**src/rtl/arb_pkg.sv**
```systemverilog
// arb_pkg: shared widths and FSM state encoding for the instruction/data memory arbiter
package arb_pkg;
    localparam int ADDR_W = 6;
    localparam int BLOCK_W = 32;
    typedef enum logic [2:0] {IDLE, SERVE_I, SERVE_D, RESP_I, RESP_D} state_t;
endpackage

```
**src/rtl/arb_pick.sv**
```systemverilog
// arb_pick: picks the winning side from pending requests and the last-grant pointer
module arb_pick (
    input  logic i_req,
    input  logic d_req,
    input  logic last_d,
    output logic grant_i,
    output logic grant_d
);
    // data wins unless instruction is also waiting and data had the previous grant
    always_comb begin
        grant_d = d_req && (!i_req || !last_d);
        grant_i = i_req && !grant_d;
    end
endmodule

```
**src/rtl/mem_arbiter.sv**
```systemverilog
// mem_arbiter: shares one block memory port between instruction and data sides;
// define ARB_ROUND_ROBIN_EN for round-robin ties, otherwise data has fixed priority.
module mem_arbiter
    import arb_pkg::*;
(
    input  logic               CLK,
    input  logic               RESET,
    input  logic               I_READ,
    input  logic [ADDR_W-1:0]  I_ADDRESS,
    output logic [BLOCK_W-1:0] I_READDATA,
    output logic               I_BUSYWAIT,
    input  logic               D_READ,
    input  logic               D_WRITE,
    input  logic [ADDR_W-1:0]  D_ADDRESS,
    input  logic [BLOCK_W-1:0] D_WRITEDATA,
    output logic [BLOCK_W-1:0] D_READDATA,
    output logic               D_BUSYWAIT,
    output logic               MEM_READ,
    output logic               MEM_WRITE,
    output logic [ADDR_W-1:0]  MEM_ADDRESS,
    output logic [BLOCK_W-1:0] MEM_WRITEDATA,
    input  logic [BLOCK_W-1:0] MEM_READDATA,
    input  logic               MEM_BUSYWAIT
);
    state_t state;
    logic started, write_r, last_d, grant_i, grant_d, serving;
    logic [ADDR_W-1:0] addr_r;
    logic [BLOCK_W-1:0] wdata_r;

    arb_pick u_pick (
        .i_req   (I_READ),
        .d_req   (D_READ || D_WRITE),
        .last_d  (last_d),
        .grant_i (grant_i),
        .grant_d (grant_d)
    );

`ifdef ARB_ROUND_ROBIN_EN
    always_ff @(posedge CLK)
        last_d <= RESET ? 1'b0 : (state == IDLE && (grant_i || grant_d)) ? grant_d : last_d;
`else
    assign last_d = 1'b0;
`endif

    always_ff @(posedge CLK) begin
        if (RESET) begin
            state      <= IDLE;
            started    <= 1'b0;
            write_r    <= 1'b0;
            addr_r     <= '0;
            wdata_r    <= '0;
            I_READDATA <= '0;
            D_READDATA <= '0;
        end else begin
            case (state)
                IDLE: if (grant_i || grant_d) begin
                    state   <= grant_d ? SERVE_D : SERVE_I;
                    addr_r  <= grant_d ? D_ADDRESS : I_ADDRESS;
                    wdata_r <= grant_d ? D_WRITEDATA : '0;
                    write_r <= grant_d && D_WRITE;
                end
                SERVE_I, SERVE_D: begin
                    started <= 1'b1;
                    // first serve cycle only arms started, so memory busy is seen at least once
                    if (started && !MEM_BUSYWAIT) begin
                        started <= 1'b0;
                        state   <= (state == SERVE_I) ? RESP_I : RESP_D;
                        if (!write_r && state == SERVE_I) I_READDATA <= MEM_READDATA;
                        if (!write_r && state == SERVE_D) D_READDATA <= MEM_READDATA;
                    end
                end
                default: state <= IDLE;
            endcase
        end
    end

    always_comb begin
        serving       = state == SERVE_I || state == SERVE_D;
        MEM_READ      = serving && !write_r;
        MEM_WRITE     = serving && write_r;
        MEM_ADDRESS   = serving ? addr_r : '0;
        MEM_WRITEDATA = serving ? wdata_r : '0;
        I_BUSYWAIT    = I_READ && state != RESP_I;
        D_BUSYWAIT    = (D_READ || D_WRITE) && state != RESP_D;
    end
endmodule

```
**config.mk**
```make
export PLATFORM = asap7
export DESIGN_NAME = mem_arbiter
export DESIGN_NICKNAME = d
export VERILOG_FILES = /design/src/rtl/arb_pkg.sv /design/src/rtl/arb_pick.sv /design/src/rtl/mem_arbiter.sv
export SDC_FILE = /design/constraint.sdc
export NUM_CORES = 1
export LEC_CHECK = 0
export ABC_AREA = 1
export BUFFER_PORTS_ARGS = -buffer_cell BUFx2_ASAP7_75t_R
export CAP_MARGIN = 20
export CORE_ASPECT_RATIO = 1.4
export CORE_UTILIZATION = 25
export CORNER = BC
export CTS_BUF_LIST = BUFx4_ASAP7_75t_R
export DETAILED_ROUTE_END_ITERATION = 8
export PLACE_DENSITY = 0.53
export SLEW_MARGIN = 20
export SYNTH_ARGS = -nofsm -noshare
export SYNTH_HDL_FRONTEND = slang
export SYNTH_HIERARCHICAL = 1
export SYNTH_MINIMUM_KEEP_SIZE = 0
export SYNTH_SLANG_ARGS = --single-unit
```
**constraint.sdc**
```tcl
# times in ps, capacitances in fF
create_clock -name CLK -period 270 [get_ports CLK]
set_clock_uncertainty 20 [all_clocks]
set_input_delay 27 -clock CLK [delete_from_list [all_inputs] [get_ports CLK]]
set_output_delay 27 -clock CLK [all_outputs]
set_load 1 [all_outputs]
```
==> flow_summary.html, run 1 <==
<table>
<tr><th>Metric</th><th>Value</th></tr>
<tr><th colspan="2">Power</th></tr>
<tr><td>Switch Pwr</td><td>approximately 0.73 mW</td></tr>
<tr><td>VDD IR max</td><td>approximately 5.6 mV</td></tr>
<tr><td>Switching power share of the total</td><td>0.370</td></tr>
<tr><td>Clock group share of total power</td><td>0.158</td></tr>
<tr><td>LEAKAGE</td><td>63.3 nW</td></tr>
<tr><td>Cell area power density</td><td>18100 mW/mm²</td></tr>
<tr><td>Part of the power in combinational logic</td><td>0.434</td></tr>
<tr><td>Sequential share of power</td><td>0.408</td></tr>
<tr><td>Int Power</td><td>1.24 mW</td></tr>
<tr><td>Design Power</td><td>slightly below 2 mW</td></tr>
<tr><th colspan="2">Yosys</th></tr>
<tr><td>Average cell area after synthesis</td><td>0.130 µm²</td></tr>
<tr><td>Sequential-to-total area share from yosys stat</td><td>0.412</td></tr>
<tr><td>Cells after Synth</td><td>581</td></tr>
<tr><td>Number of warnings reported in the yosys synthesis log</td><td>33</td></tr>
<tr><td>Post-synthesis sequential element count</td><td>107</td></tr>
<tr><td>Post-Synthesis Cell Area</td><td>75.7 µm²</td></tr>
<tr><td>Number of distinct library cells after synthesis</td><td>26</td></tr>
<tr><th colspan="2">Setup path</th></tr>
<tr><td>Delay contributed by the slowest stage of the critical path</td><td>47 ps</td></tr>
<tr><td>Worst setup path class</td><td>register to primary output</td></tr>
<tr><td>Crit path max-delay cell type</td><td>DFFHQNx2</td></tr>
<tr><td>Kind of end point of the critical path</td><td>primary output</td></tr>
<tr><td>CP Cell Sequence</td><td>BUFx3 -&gt; NAND2x2 -&gt; NOR2x2 -&gt; NOR2x2 -&gt; BUFx10 -&gt; NOR2x1 -&gt; BUFx2</td></tr>
<tr><td>Worst Setup Start Kind</td><td>register</td></tr>
<tr><td>Cell type with the highest occurrence count on the critical path</td><td>NOR2x2</td></tr>
<tr><td>Data required, critical path</td><td>223 ps</td></tr>
<tr><td>Top fanout value on the critical path</td><td>12</td></tr>
<tr><td>Arrival time worst endpoint</td><td>211 ps</td></tr>
<tr><th colspan="2">Final layout</th></tr>
<tr><td>Fraction of final layout cells sized beyond drive strength 1</td><td>0.542</td></tr>
<tr><td>Total inserted antenna cells</td><td>0</td></tr>
<tr><td>Layout Area Growth over Synthesis</td><td>44.2%</td></tr>
<tr><td>Final design area excluding fillers</td><td>about 110 µm²</td></tr>
<tr><td>Nets</td><td>1051</td></tr>
<tr><td>Final core utilization</td><td>0.368</td></tr>
<tr><td>Number of standard cells in the layout, taps in and fillers out</td><td>approximately 1100</td></tr>
<tr><th colspan="2">Die</th></tr>
<tr><td>Die ar.</td><td>377 µm²</td></tr>
<tr><td>Effective utilization at floorplan</td><td>0.255</td></tr>
<tr><td>Number of top-level pins</td><td>188</td></tr>
<tr><td>Vert. Die Dim</td><td>22.6 µm</td></tr>
<tr><td>Overall die width</td><td>approximately 17 µm</td></tr>
<tr><td>Site row count</td><td>75</td></tr>
<tr><td>Core Area</td><td>296 µm²</td></tr>
<tr><th colspan="2">GRT</th></tr>
<tr><td>M4 usage in global routing</td><td>0.0275</td></tr>
<tr><td>Wire length of the first global-routing pass</td><td>2950 µm</td></tr>
<tr><td>Number of global-route vias before repair</td><td>6050</td></tr>
<tr><td>Global-route usage over all layers</td><td>0.0609</td></tr>
<tr><td>Largest net degree at the start of global routing</td><td>43</td></tr>
<tr><td>Sum of overflow across all layers after global routing</td><td>0</td></tr>
<tr><td>Global-route M2 utilization</td><td>0.127</td></tr>
<tr><td>Busiest layer in global routing</td><td>M2</td></tr>
<tr><td>Global routing M3 resource utilization</td><td>0.117</td></tr>
<tr><th colspan="2">Drt</th></tr>
<tr><td>Total Routed Length</td><td>between 1500 and 2000 µm</td></tr>
<tr><td>First-pass iteration count of the detailed router</td><td>4</td></tr>
<tr><td>Routed length per placed instance</td><td>~1.7 µm</td></tr>
<tr><td>Count of routing violations after the opening detailed-route iteration</td><td>48</td></tr>
<tr><td>Number of vias per cell after detailed routing</td><td>5.35</td></tr>
<tr><td>Total via count in the routed design</td><td>6008</td></tr>
<tr><td>Count of antenna-violating nets left after detailed routing</td><td>0</td></tr>
<tr><td>DRC violations left</td><td>0</td></tr>
<tr><th colspan="2">Place</th></tr>
<tr><td>Port Buffer Count</td><td>187</td></tr>
<tr><td>Worst setup timing slack at the placement stage</td><td>41.3 ps</td></tr>
<tr><td>Final HPWL DP</td><td>1280 µm</td></tr>
<tr><td>Number of cells in the design after placement</td><td>898</td></tr>
<tr><td>Post-detailed-placement cell area</td><td>91.9 µm²</td></tr>
<tr><td>Gpl congestion</td><td>approximately 0.54</td></tr>
<tr><th colspan="2">Clock tree</th></tr>
<tr><td>Clock latency at the later pin of the worst-skew pair</td><td>between 50 and 60 ps</td></tr>
<tr><td>Clock sink total</td><td>107</td></tr>
<tr><td>Clock buffer count from CTS</td><td>9</td></tr>
<tr><td>Clock tree from TritonCTS</td><td>done</td></tr>
<tr><td>H-Tree Level Count</td><td>3</td></tr>
<tr><td>Maximum count of clock buffers along a single path</td><td>2</td></tr>
<tr><td>Clock-pin slew on the worst setup and hold paths</td><td>23 ps</td></tr>
<tr><td>Root buffer cell</td><td>BUFx4</td></tr>
<tr><th colspan="2">STA</th></tr>
<tr><td>Final sum of negative setup slack</td><td>0 ps</td></tr>
<tr><td>Final Setup Violations</td><td>0</td></tr>
<tr><td>Fin. Hold Viols</td><td>0</td></tr>
<tr><td>Fmax</td><td>3.88 GHz</td></tr>
<tr><td>Minimum setup slack in the final design</td><td>12.4 ps</td></tr>
<tr><td>Fraction of the cycle the final worst path needs</td><td>0.954</td></tr>
<tr><td>Worst hold slack across all endpoints</td><td>between 1 and 1.5 ps</td></tr>
<tr><td>Max-slew violation total from the final report</td><td>0</td></tr>
<tr><td>Slew @ Worst Pin</td><td>120 ps</td></tr>
<tr><td>Clock period minus worst slack</td><td>around 260 ps</td></tr>
<tr><td>Tightest slew margin relative to the limit</td><td>0.624</td></tr>
<tr><td>Setup repair after global routing missed its margin</td><td>no</td></tr>
<tr><th colspan="2">Run status</th></tr>
<tr><td>Run status</td><td>finished clean</td></tr>
<tr><th colspan="2">Hold path</th></tr>
<tr><td>Path category of the worst min-delay check</td><td>input pin to register</td></tr>
<tr><th colspan="2">Run</th></tr>
<tr><td>Max-cap violations</td><td>0</td></tr>
</table>
## synthesized netlist by cell type
cell type	count	area, µm²
AOI21x1	13	1.52
AND4x1	1	0.102
BUFx5	1	0.117
TIELOx1	1	0.0437
AND3x1	1	0.0875
DFFHQNx1	107	31.2
OAI21x1	8	0.933
NAND2x2	2	0.292
INVx1	105	4.59
BUFx3	12	1.05
BUFx2	15	1.09
NAND3x1	4	0.642
BUFx4f	3	0.350
OR2x2	1	0.0875
NOR2x2	5	0.729
BUFx6f	6	0.875
OA21x2	40	4.08
NOR2x1	138	12.1
BUFx12f	1	0.262
AOI211x1	62	10.8
OR4x1	1	0.102
INVx2	4	0.233
AND2x2	39	3.41
AO21x1	6	0.525
INVx4	1	0.0875
NAND2x1	4	0.350
## cell usage in the layout, fill, tap and decap left out, types with 3 or more instances in the layout
cell type	Yosys	layout
AOI211x1	62	62
DFFHQNx2	0	3
NAND2x1	4	3
INVx1	105	104
AND2x2	39	39
NOR2x1	138	137
NAND2x2	2	3
BUFx3	12	15
OA21x2	40	40
DFFHQNx1	107	104
BUFx4	0	10
NOR2x2	5	6
BUFx6f	6	8
OAI21x1	8	8
INVx2	4	9
AOI21x1	13	13
BUFx2	15	389
NAND3x1	4	4
AO21x1	6	6
## power groups by stage
| stage | Clock, mW | Combinational (mW) | Sequential (mW) |
|---|---|---|---|
| finish | 0.312 | 0.856 | 0.806 |
| floorplan | 0 | 0.623 | 0.827 |
| CTS | 0.321 | 0.839 | 0.806 |
| detailed placement | 0 | 0.736 | 0.840 |
| global placement | 0 | 0.735 | 0.841 |
| global route | 0.340 | 0.903 | 0.811 |
## metal layers
metal,routed length [µm],vias to the layer above
M2,744,3076
M4,173,73
M7,0,-
M5,81,0
M3,857,288
M1,-,2571
M6,0,0
## critical path, delay by kind of cell, from the launching register on
| family | cells | cell delay (ps) |
|---|---|---|
| buf+inv | 3 | 55 |
| flops | 1 | 47 |
| simple gates | 4 | 48 |
## state kept, by name, indices dropped and copies added (netlist names)
signal      count
write_r         1
I_READDATA     32
wdata_r        32
state           3
addr_r          6
started         1
D_READDATA     32
## path summary, 6_finish.rpt
check | from | end | slack, ps | depth (start not counted)
min reg2reg | addr_r[1] | addr_r[1] | 18 | 1
max reg2reg | state[0] | D_READDATA[4] | 32 | 8
max | state[1] | MEM_WRITEDATA[6] | 12 | 7
min | MEM_BUSYWAIT | state[1] | 1 | 5
## area by class of cell
| type | count | area [µm²] |
|---|---|---|
| fillers | 1463 | 187 |
| multi-input cells | 325 | 35.9 |
| flip-flops and latches | 107 | 31.2 |
| repair buffers | 414 | 31.2 |
| inverters | 110 | 4.93 |
| well taps | 150 | 4.37 |
| clock buffers | 10 | 1.02 |
| clock inverters | 6 | 0.423 |
| tie cells | 2 | 0.0875 |
## repair_timing
item | CTS | global route
gates cloned | 0 | 1
endpoints found under the setup margin | 39 | 39
resized for setup | 5 | 6
pin swaps | 0 | 1
hold endpoints to repair | 107 | 12
setup buffers | 4 | 3
hold buffers | 185 | 17
## kinds of logic (layout without fill, tap and decap cells)
kind of cell / count (synthesis) / in the layout / share of synthesized area
simple gates: 196 / 196 / 0.236
buf+inv: 148 / 540 / 0.114
compound gates: 129 / 129 / 0.237
flops: 107 / 107 / 0.412
other cells: 1 / 2 / 0.000578
(Power assumes the default switching activity.)
==> run 2: changes to the inputs <==
ABC_AREA = 0   (was 1)
PLACE_DENSITY = 0.54   (was 0.53)
==> flow_summary.html, run 2 <==
<table>
<tr><th>Metric</th><th>Value</th></tr>
<tr><th colspan="2">Run status</th></tr>
<tr><td>Run status</td><td>finished clean</td></tr>
<tr><th colspan="2">Place</th></tr>
<tr><td>Port Buffer Count</td><td>187 (unchanged)</td></tr>
<tr><td>Worst setup timing slack at the placement stage</td><td>30.5 ps (-10.8 ps)</td></tr>
<tr><td>Final HPWL DP</td><td>1460 µm (+14%)</td></tr>
<tr><td>Post-detailed-placement cell area</td><td>89.2 µm² (-2.9%)</td></tr>
<tr><td>Gpl congestion</td><td>0.529 (-2.2%)</td></tr>
<tr><th colspan="2">STA</th></tr>
<tr><td>Slew @ Worst Pin</td><td>165 ps (+45.3 ps)</td></tr>
<tr><td>Fraction of the cycle the final worst path needs</td><td>0.946 (-0.00806)</td></tr>
<tr><td>Max-slew violation total from the final report</td><td>0 (unchanged)</td></tr>
<tr><td>Final sum of negative setup slack</td><td>0 ps (unchanged)</td></tr>
<tr><td>Minimum setup slack in the final design</td><td>14.6 ps (+2.18 ps)</td></tr>
<tr><td>Fin. Hold Viols</td><td>0 (unchanged)</td></tr>
<tr><td>Setup repair after global routing missed its margin</td><td>no</td></tr>
<tr><td>Fmax</td><td>3.92 GHz (+0.85%)</td></tr>
<tr><td>Tightest slew margin relative to the limit</td><td>0.483 (-0.141)</td></tr>
<tr><td>Final Setup Violations</td><td>0 (unchanged)</td></tr>
<tr><td>Clock period minus worst slack</td><td>255 ps (-2.18 ps)</td></tr>
<tr><th colspan="2">Clock tree</th></tr>
<tr><td>Clock-pin slew on the worst setup and hold paths</td><td>24 ps (about the same)</td></tr>
<tr><td>Clock buffer count from CTS</td><td>9 (unchanged)</td></tr>
<tr><td>H-Tree Level Count</td><td>3 (unchanged)</td></tr>
<tr><td>Clock sink total</td><td>107 (unchanged)</td></tr>
<tr><td>Clock latency at the later pin of the worst-skew pair</td><td>52 ps (about the same)</td></tr>
<tr><td>Maximum count of clock buffers along a single path</td><td>2 (unchanged)</td></tr>
<tr><td>Clock tree from TritonCTS</td><td>done</td></tr>
<tr><td>Root buffer cell</td><td>BUFx4</td></tr>
<tr><th colspan="2">Die</th></tr>
<tr><td>Core Area</td><td>294 µm² (-0.74%)</td></tr>
<tr><td>Number of top-level pins</td><td>188 (unchanged)</td></tr>
<tr><td>Overall die width</td><td>16.6 µm (-0.90%)</td></tr>
<tr><td>Die ar.</td><td>370 µm² (-1.8%)</td></tr>
<tr><td>Effective utilization at floorplan</td><td>0.252 (-0.00331)</td></tr>
<tr><td>Site row count</td><td>75 (unchanged)</td></tr>
<tr><td>Vert. Die Dim</td><td>22.4 µm (-0.93%)</td></tr>
<tr><th colspan="2">Setup path</th></tr>
<tr><td>End of the critical path</td><td>MEM_WRITEDATA[5]</td></tr>
<tr><td>Top fanout value on the critical path</td><td>11 (-1)</td></tr>
<tr><td>Kind of end point of the critical path</td><td>primary output</td></tr>
<tr><td>Worst Setup Start Kind</td><td>register</td></tr>
<tr><td>R2r setup slk</td><td>39 ps (+7 ps)</td></tr>
<tr><td>Crit path max-delay cell type</td><td>DFFHQNx2</td></tr>
<tr><td>Critical R2R Capture</td><td>wdata_r[4]</td></tr>
<tr><td>Depth of the worst register-to-register path</td><td>7 (-1)</td></tr>
<tr><td>Crit. path cell count</td><td>5 (-2)</td></tr>
<tr><td>Launch point of the critical path</td><td>state[0]</td></tr>
<tr><td>Data required, critical path</td><td>223 ps (about the same)</td></tr>
<tr><td>Buffers and inverters on the worst path</td><td>2 (-1)</td></tr>
<tr><td>Delay contributed by the slowest stage of the critical path</td><td>52 ps (+5 ps)</td></tr>
<tr><td>Top Family by Delay on Critical Path</td><td>flip-flops</td></tr>
<tr><td>Arrival time worst endpoint</td><td>208 ps (-2 ps)</td></tr>
<tr><td>Worst setup path class</td><td>register to primary output</td></tr>
<tr><td>CP Cell Sequence</td><td>XOR2x2 -&gt; NAND2x2 -&gt; BUFx4f -&gt; NOR2x1 -&gt; BUFx2</td></tr>
<tr><td>Worst R2R Start</td><td>state[2]</td></tr>
<tr><th colspan="2">Power</th></tr>
<tr><td>LEAKAGE</td><td>63.4 nW (+0.25%)</td></tr>
<tr><td>VDD IR max</td><td>5.91 mV (+6.0%)</td></tr>
<tr><td>Cell area power density</td><td>20600 mW/mm² (+14%)</td></tr>
<tr><th colspan="2">Yosys</th></tr>
<tr><td>Post-Synthesis Cell Area</td><td>74.2 µm² (-2.0%)</td></tr>
<tr><td>Most frequent cell after synthesis</td><td>DFFHQNx1</td></tr>
<tr><td>Fraction of post-synthesis cell area in the top cell type by area</td><td>0.421 (+0.00851)</td></tr>
<tr><td>Number of warnings reported in the yosys synthesis log</td><td>33 (unchanged)</td></tr>
<tr><td>Number of distinct library cells after synthesis</td><td>29 (+12%)</td></tr>
<tr><td>Average cell area after synthesis</td><td>0.129 µm² (-0.65%)</td></tr>
<tr><td>Post-synth top area cell</td><td>DFFHQNx1</td></tr>
<tr><td>Post-synthesis sequential element count</td><td>107 (unchanged)</td></tr>
<tr><td>Sequential-to-total area share from yosys stat</td><td>0.421 (+0.00851)</td></tr>
<tr><td>Fraction of registers with async set/reset</td><td>0 (unchanged)</td></tr>
<tr><td>Cells after Synth</td><td>573 (-1.4%)</td></tr>
<tr><td>Most frequent cells after synthesis</td><td>DFFHQNx1, INVx1, OA211x2, OR5x1, AO21x1</td></tr>
<tr><td>Synth Flop Type</td><td>DFFHQNx1</td></tr>
<tr><td>Ranking of synthesized cells by area</td><td>DFFHQNx1, OA211x2, OR5x1, AO21x1, AOI21x1</td></tr>
<tr><th colspan="2">Final layout</th></tr>
<tr><td>Most used cells in the layout excluding fill and tap cells</td><td>BUFx2, DFFHQNx1, INVx1</td></tr>
<tr><td>Nets</td><td>973 (-7.4%)</td></tr>
<tr><td>Layout Area Growth over Synthesis</td><td>38.1%</td></tr>
<tr><td>Most common cell after layout, fill and taps aside</td><td>BUFx2</td></tr>
<tr><td>Area of the multi-input gates</td><td>34.1 µm² (-5.1%)</td></tr>
<tr><td>Biggest regs</td><td>D_READDATA (32), I_READDATA (32), wdata_r (32)</td></tr>
<tr><td>Fraction of final layout cells sized beyond drive strength 1</td><td>0.532 (-0.00973)</td></tr>
<tr><td>Total of fill cells in the finished design</td><td>1471 (+0.55%)</td></tr>
<tr><td>Footprint of the flip-flops and latches</td><td>31.2 µm² (unchanged)</td></tr>
<tr><td>Final design area excluding fillers</td><td>102 µm² (-6.1%)</td></tr>
<tr><td>Total inserted antenna cells</td><td>0 (unchanged)</td></tr>
<tr><th colspan="2">Drt</th></tr>
<tr><td>Total via count in the routed design</td><td>6627 (+10%)</td></tr>
<tr><td>Total Routed Length</td><td>2170 µm (+17%)</td></tr>
<tr><td>Number of vias per cell after detailed routing</td><td>6.34 (+19%)</td></tr>
<tr><td>Count of routing violations after the opening detailed-route iteration</td><td>89 (+85%)</td></tr>
<tr><td>DRC violations left</td><td>0 (unchanged)</td></tr>
<tr><td>Count of antenna-violating nets left after detailed routing</td><td>0 (unchanged)</td></tr>
<tr><td>Routed length per placed instance</td><td>2.07 µm (+25%)</td></tr>
<tr><td>First-pass iteration count of the detailed router</td><td>5 (+1)</td></tr>
<tr><th colspan="2">Hold path</th></tr>
<tr><td>Count of cells along the worst hold path</td><td>6 (+1)</td></tr>
<tr><td>Path category of the worst min-delay check</td><td>input pin to register</td></tr>
<tr><td>Startpoint of the worst hold path</td><td>D_WRITEDATA[30]</td></tr>
<tr><th colspan="2">GRT</th></tr>
<tr><td>Sum of overflow across all layers after global routing</td><td>0 (unchanged)</td></tr>
<tr><td>Wire length of the first global-routing pass</td><td>3370 µm (+14%)</td></tr>
<tr><td>Largest net degree at the start of global routing</td><td>67 (+56%)</td></tr>
<tr><td>Number of global-route vias before repair</td><td>6507 (+7.6%)</td></tr>
<tr><td>Global-route usage over all layers</td><td>0.0708 (+0.00997)</td></tr>
<tr><th colspan="2">Run</th></tr>
<tr><td>Max-cap violations</td><td>0 (unchanged)</td></tr>
</table>
## run 2: cells by family (layout without fill, tap and decap cells)
kind of cell,Yosys count,after routing,share of synthesized area
xor+xnor,1,1,0.00216
buf+inv,142,464,0.119
compound gates,159,159,0.233
simple gates,163,163,0.224
other cells,1,2,0.000590
flops,107,107,0.421
## run 2: layout make-up
type / count / share of cell area
Inverter: 78 / 0.0335
Clock inverter: 7 / 0.00527
Tie cell: 2 / 0.000854
Timing Repair Buffer: 370 / 0.271
Sequential cell: 107 / 0.305
Multi-Input combinational cell: 323 / 0.333
Tap cell: 150 / 0.0427
Clock buffer: 9 / 0.00897
## run 2: how the worst min path moves through the flow
| stage | to | slack, ps |
|---|---|---|
| floorplan | wdata_r[0] | 12 |
| global placement | wdata_r[6] | 25 |
| detailed placement | wdata_r[6] | 25 |
| CTS | wdata_r[6] | 0.1 |
| global route | wdata_r[30] | 0.04 |
| finish | wdata_r[30] | 3 |
## run 2: tightest hold or removal path, delay by kind of cell
family / cells / cell delay (ps)
AND/OR/NAND/NOR: 1 / 7
buffers and inverters: 4 / 48
AO/OA/AOI/OAI: 1 / 6
## run 2: metal layers
| layer | vias up | wire length, µm | GRT usage |
|---|---|---|---|
| M1 | 2664 | - | - |
| M2 | 3487 | 873 | 0.157 |
| M3 | 374 | 1040 | 0.141 |
| M4 | 102 | 168 | 0.0249 |
| M5 | 0 | 82 | 0.0223 |
| M6 | 0 | 0 | 0 |
| M7 | - | 0 | 0 |
## run 2: where the power goes
group / total (mW) / switching, mW / internal (mW) / leakage (nW)
sequential: 0.791 / 0.0466 / 0.744 / 17.7
clock: 0.313 / 0.218 / 0.0949 / 1.06
combinational: 1.01 / 0.590 / 0.420 / 44.7
total: 2.11 / 0.855 / 1.26 / 63.4
## run 2: timing repair
action / in CTS / in global routing
setup buffers: 3 / 1
pin swaps: 1 / 0
hold endpoints to repair: 106 / 2
resized for setup: 2 / 2
setup endpoints to repair: 27 / 11
hold buffers: 153 / 2
## run 2: metrics by stage
step | hold slack, ps | instances | total power [mW] | util
2_1_floorplan | 11.7 | 574 | 1.54 | -
3_3_place_gp | 24.8 | 871 | 1.73 | 0.303
5_1_grt | 0.0433 | 1046 | 2.20 | 0.348
6_report | 2.97 | 1046 | 2.11 | 0.348
3_5_place_dp | 25.0 | 871 | 1.72 | 0.303
4_1_cts | 0.129 | 1043 | 2.12 | 0.347
==> run 3: changes to the inputs <==
PLACE_DENSITY = 0.55   (was 0.54)
clock period = 220 ps   (was 270 ps; I/O delays follow)
==> flow_summary.html, run 3 (synthesis gave the netlist of run 2 again) <==
<table>
<tr><th>Metric</th><th>Value</th></tr>
<tr><th colspan="2">Die</th></tr>
<tr><td>Overall die width</td><td>16.6 µm (unchanged)</td></tr>
<tr><td>Site row count</td><td>75 (unchanged)</td></tr>
<tr><td>Vert. Die Dim</td><td>22.4 µm (unchanged)</td></tr>
<tr><td>Number of top-level pins</td><td>188 (unchanged)</td></tr>
<tr><td>Core Area</td><td>294 µm² (unchanged)</td></tr>
<tr><td>Effective utilization at floorplan</td><td>0.252 (unchanged)</td></tr>
<tr><td>Die ar.</td><td>370 µm² (unchanged)</td></tr>
<tr><th colspan="2">Clock tree</th></tr>
<tr><td>Clock-pin slew on the worst setup and hold paths</td><td>22 ps (-2 ps)</td></tr>
<tr><td>Clock buffer count from CTS</td><td>9 (unchanged)</td></tr>
<tr><td>Clock sink total</td><td>107 (unchanged)</td></tr>
<tr><td>Root buffer cell</td><td>BUFx4</td></tr>
<tr><td>H-Tree Level Count</td><td>3 (unchanged)</td></tr>
<tr><td>Clock latency at the later pin of the worst-skew pair</td><td>50 ps (-2 ps)</td></tr>
<tr><td>Clock tree from TritonCTS</td><td>done</td></tr>
<tr><td>Maximum count of clock buffers along a single path</td><td>2 (unchanged)</td></tr>
<tr><th colspan="2">GRT</th></tr>
<tr><td>Sum of overflow across all layers after global routing</td><td>0 (unchanged)</td></tr>
<tr><td>Number of global-route vias before repair</td><td>6723 (+3.3%)</td></tr>
<tr><td>Global-route usage over all layers</td><td>0.0728 (+0.00193)</td></tr>
<tr><td>Largest net degree at the start of global routing</td><td>67 (unchanged)</td></tr>
<tr><td>Wire length of the first global-routing pass</td><td>3460 µm (+2.9%)</td></tr>
<tr><th colspan="2">Final layout</th></tr>
<tr><td>Fraction of final layout cells sized beyond drive strength 1</td><td>0.564 (+0.0319)</td></tr>
<tr><td>Biggest regs</td><td>D_READDATA (32), I_READDATA (32), wdata_r (32)</td></tr>
<tr><td>Most common cell after layout, fill and taps aside</td><td>BUFx2</td></tr>
<tr><td>Total inserted antenna cells</td><td>0 (unchanged)</td></tr>
<tr><td>Most used cells in the layout excluding fill and tap cells</td><td>BUFx2, DFFHQNx1, INVx1</td></tr>
<tr><td>Nets</td><td>1037 (+6.6%)</td></tr>
<tr><td>Layout Area Growth over Synthesis</td><td>45.4%</td></tr>
<tr><td>Total of fill cells in the finished design</td><td>1439 (-2.2%)</td></tr>
<tr><td>Final design area excluding fillers</td><td>108 µm² (+5.3%)</td></tr>
<tr><th colspan="2">Power</th></tr>
<tr><td>LEAKAGE</td><td>68.0 nW (+7.3%)</td></tr>
<tr><td>Design Power</td><td>2.71 mW (+28%)</td></tr>
<tr><td>Cell area power density</td><td>25100 mW/mm² (+22%)</td></tr>
<tr><td>VDD IR max</td><td>7.38 mV (+25%)</td></tr>
<tr><th colspan="2">Setup path</th></tr>
<tr><td>Crit path max-delay cell type</td><td>DFFHQNx2</td></tr>
<tr><td>Data required, critical path</td><td>178 ps (-45 ps)</td></tr>
<tr><td>Top fanout value on the critical path</td><td>6 (-5)</td></tr>
<tr><td>Delay contributed by the slowest stage of the critical path</td><td>48 ps (-4 ps)</td></tr>
<tr><td>Buffers and inverters on the worst path</td><td>2 (unchanged)</td></tr>
<tr><td>Worst Setup Start Kind</td><td>register</td></tr>
<tr><td>Arrival time worst endpoint</td><td>191 ps (-17 ps)</td></tr>
<tr><td>Top Family by Delay on Critical Path</td><td>flip-flops</td></tr>
<tr><td>Worst setup path class</td><td>register to primary output</td></tr>
<tr><td>Kind of end point of the critical path</td><td>primary output</td></tr>
<tr><td>CP Cell Sequence</td><td>XOR2x2 -&gt; NAND2x2 -&gt; BUFx3 -&gt; NOR2x1 -&gt; BUFx2</td></tr>
<tr><th colspan="2">STA</th></tr>
<tr><td>Final sum of negative setup slack</td><td>-433 ps (-433 ps)</td></tr>
<tr><td>Fmax</td><td>4.29 GHz</td></tr>
<tr><td>Setup repair after global routing missed its margin</td><td>yes</td></tr>
<tr><td>Fraction of the cycle the final worst path needs</td><td>1.06</td></tr>
<tr><td>Max-slew violation total from the final report</td><td>0 (unchanged)</td></tr>
<tr><td>Slew @ Worst Pin</td><td>150 ps (-15.5 ps)</td></tr>
<tr><td>Minimum setup slack in the final design</td><td>-13.2 ps (-27.8 ps)</td></tr>
<tr><td>Fin. Hold Viols</td><td>0 (unchanged)</td></tr>
<tr><td>Clock period minus worst slack</td><td>between 200 and 250 ps</td></tr>
<tr><td>Final Setup Violations</td><td>41 (+41)</td></tr>
<tr><td>Tightest slew margin relative to the limit</td><td>0.531 (+0.0486)</td></tr>
<tr><th colspan="2">Drt</th></tr>
<tr><td>DRC violations left</td><td>0 (unchanged)</td></tr>
<tr><td>Count of antenna-violating nets left after detailed routing</td><td>0 (unchanged)</td></tr>
<tr><td>Routed length per placed instance</td><td>2.06 µm (-0.49%)</td></tr>
<tr><td>Number of vias per cell after detailed routing</td><td>6.36 (+0.34%)</td></tr>
<tr><td>Total Routed Length</td><td>2280 µm (+5.3%)</td></tr>
<tr><td>Count of routing violations after the opening detailed-route iteration</td><td>112 (+26%)</td></tr>
<tr><td>First-pass iteration count of the detailed router</td><td>4 (-1)</td></tr>
<tr><td>Total via count in the routed design</td><td>7037 (+6.2%)</td></tr>
<tr><th colspan="2">Place</th></tr>
<tr><td>Final HPWL DP</td><td>1430 µm (-1.8%)</td></tr>
<tr><td>Post-detailed-placement cell area</td><td>89.6 µm² (+0.39%)</td></tr>
<tr><td>Port Buffer Count</td><td>187 (unchanged)</td></tr>
<tr><td>Gpl congestion</td><td>0.526 (-0.45%)</td></tr>
<tr><th colspan="2">Hold path</th></tr>
<tr><td>Path category of the worst min-delay check</td><td>input pin to register</td></tr>
<tr><th colspan="2">Run status</th></tr>
<tr><td>Run status</td><td>complete, but fails checks</td></tr>
<tr><td>Failing checks</td><td>negative setup slack</td></tr>
<tr><th colspan="2">Run</th></tr>
<tr><td>Max-cap violations</td><td>0 (unchanged)</td></tr>
</table>
run 3: worst min-delay path, cell delays in order:
cell	delay, ps
BUFx2	10
BUFx2	12
BUFx2	13
NAND2x1	8
BUFx2	13
AOI21x1	6
run 3: timing repair:
| item | 4_1_cts | 5_1_grt |
|---|---|---|
| endpoints found under the setup margin | 42 | 51 |
| cloned | 2 | 1 |
| hold buffers | 180 | 30 |
| setup buffers | 12 | 1 |
| pin swaps | 4 | 3 |
| endpoints found under the hold margin | 106 | 31 |
| resized for setup | 30 | 4 |
run 3: routing by layer:
layer  routed length (µm)  part of all wire  global-route usage
M3                   1140              0.50               0.152
M6                      0                 0                   0
M4                    186             0.082              0.0264
M7                      0                 0                   0
M5                     77             0.034              0.0208
M2                    873              0.38               0.154
run 3: cell type report:
cell class,count,area (µm²),share of cell area
Timing Repair Buffer,434,33.2,0.308
Clock buffer,12,1.22,0.0114
Tap cell,150,4.37,0.0406
Tie cell,2,0.0875,0.000811
Inverter,78,3.50,0.0325
Multi-Input combinational cell,323,34.2,0.317
Sequential cell,107,31.2,0.290
Clock inverter,1,0.0583,0.000541
run 3: where the power goes:
| part | internal, mW | switching [mW] | leakage [nW] |
|---|---|---|---|
| Sequential | 0.912 | 0.0548 | 17.6 |
| Combinational | 0.599 | 0.772 | 49.5 |
| Clock | 0.132 | 0.235 | 0.946 |
run 3: path summary, 6_finish.rpt:
kind                                      start           endpoint  slack (ps)  cells after the start
worst max register to register          write_r     D_READDATA[26]           6                      4
worst min-delay path            D_WRITEDATA[14]        wdata_r[14]           2                      6
worst max-delay path                   state[1]  MEM_WRITEDATA[19]         -13                      5
worst min register to register       wdata_r[3]         wdata_r[3]          27                      2
run 3: metrics by stage:
step / utilization / hold WS, ps / setup WS (ps) / cells
3_3_place_gp: 0.305 / 19.8 / 9.74 / 871
2_1_floorplan: - / 6.71 / 31.0 / 574
5_1_grt: 0.367 / 0.0376 / -23.8 / 1107
3_5_place_dp: 0.305 / 20.2 / 8.17 / 871
4_1_cts: 0.359 / -3.27 / -16.4 / 1077
6_report: 0.367 / 1.67 / -13.2 / 1107
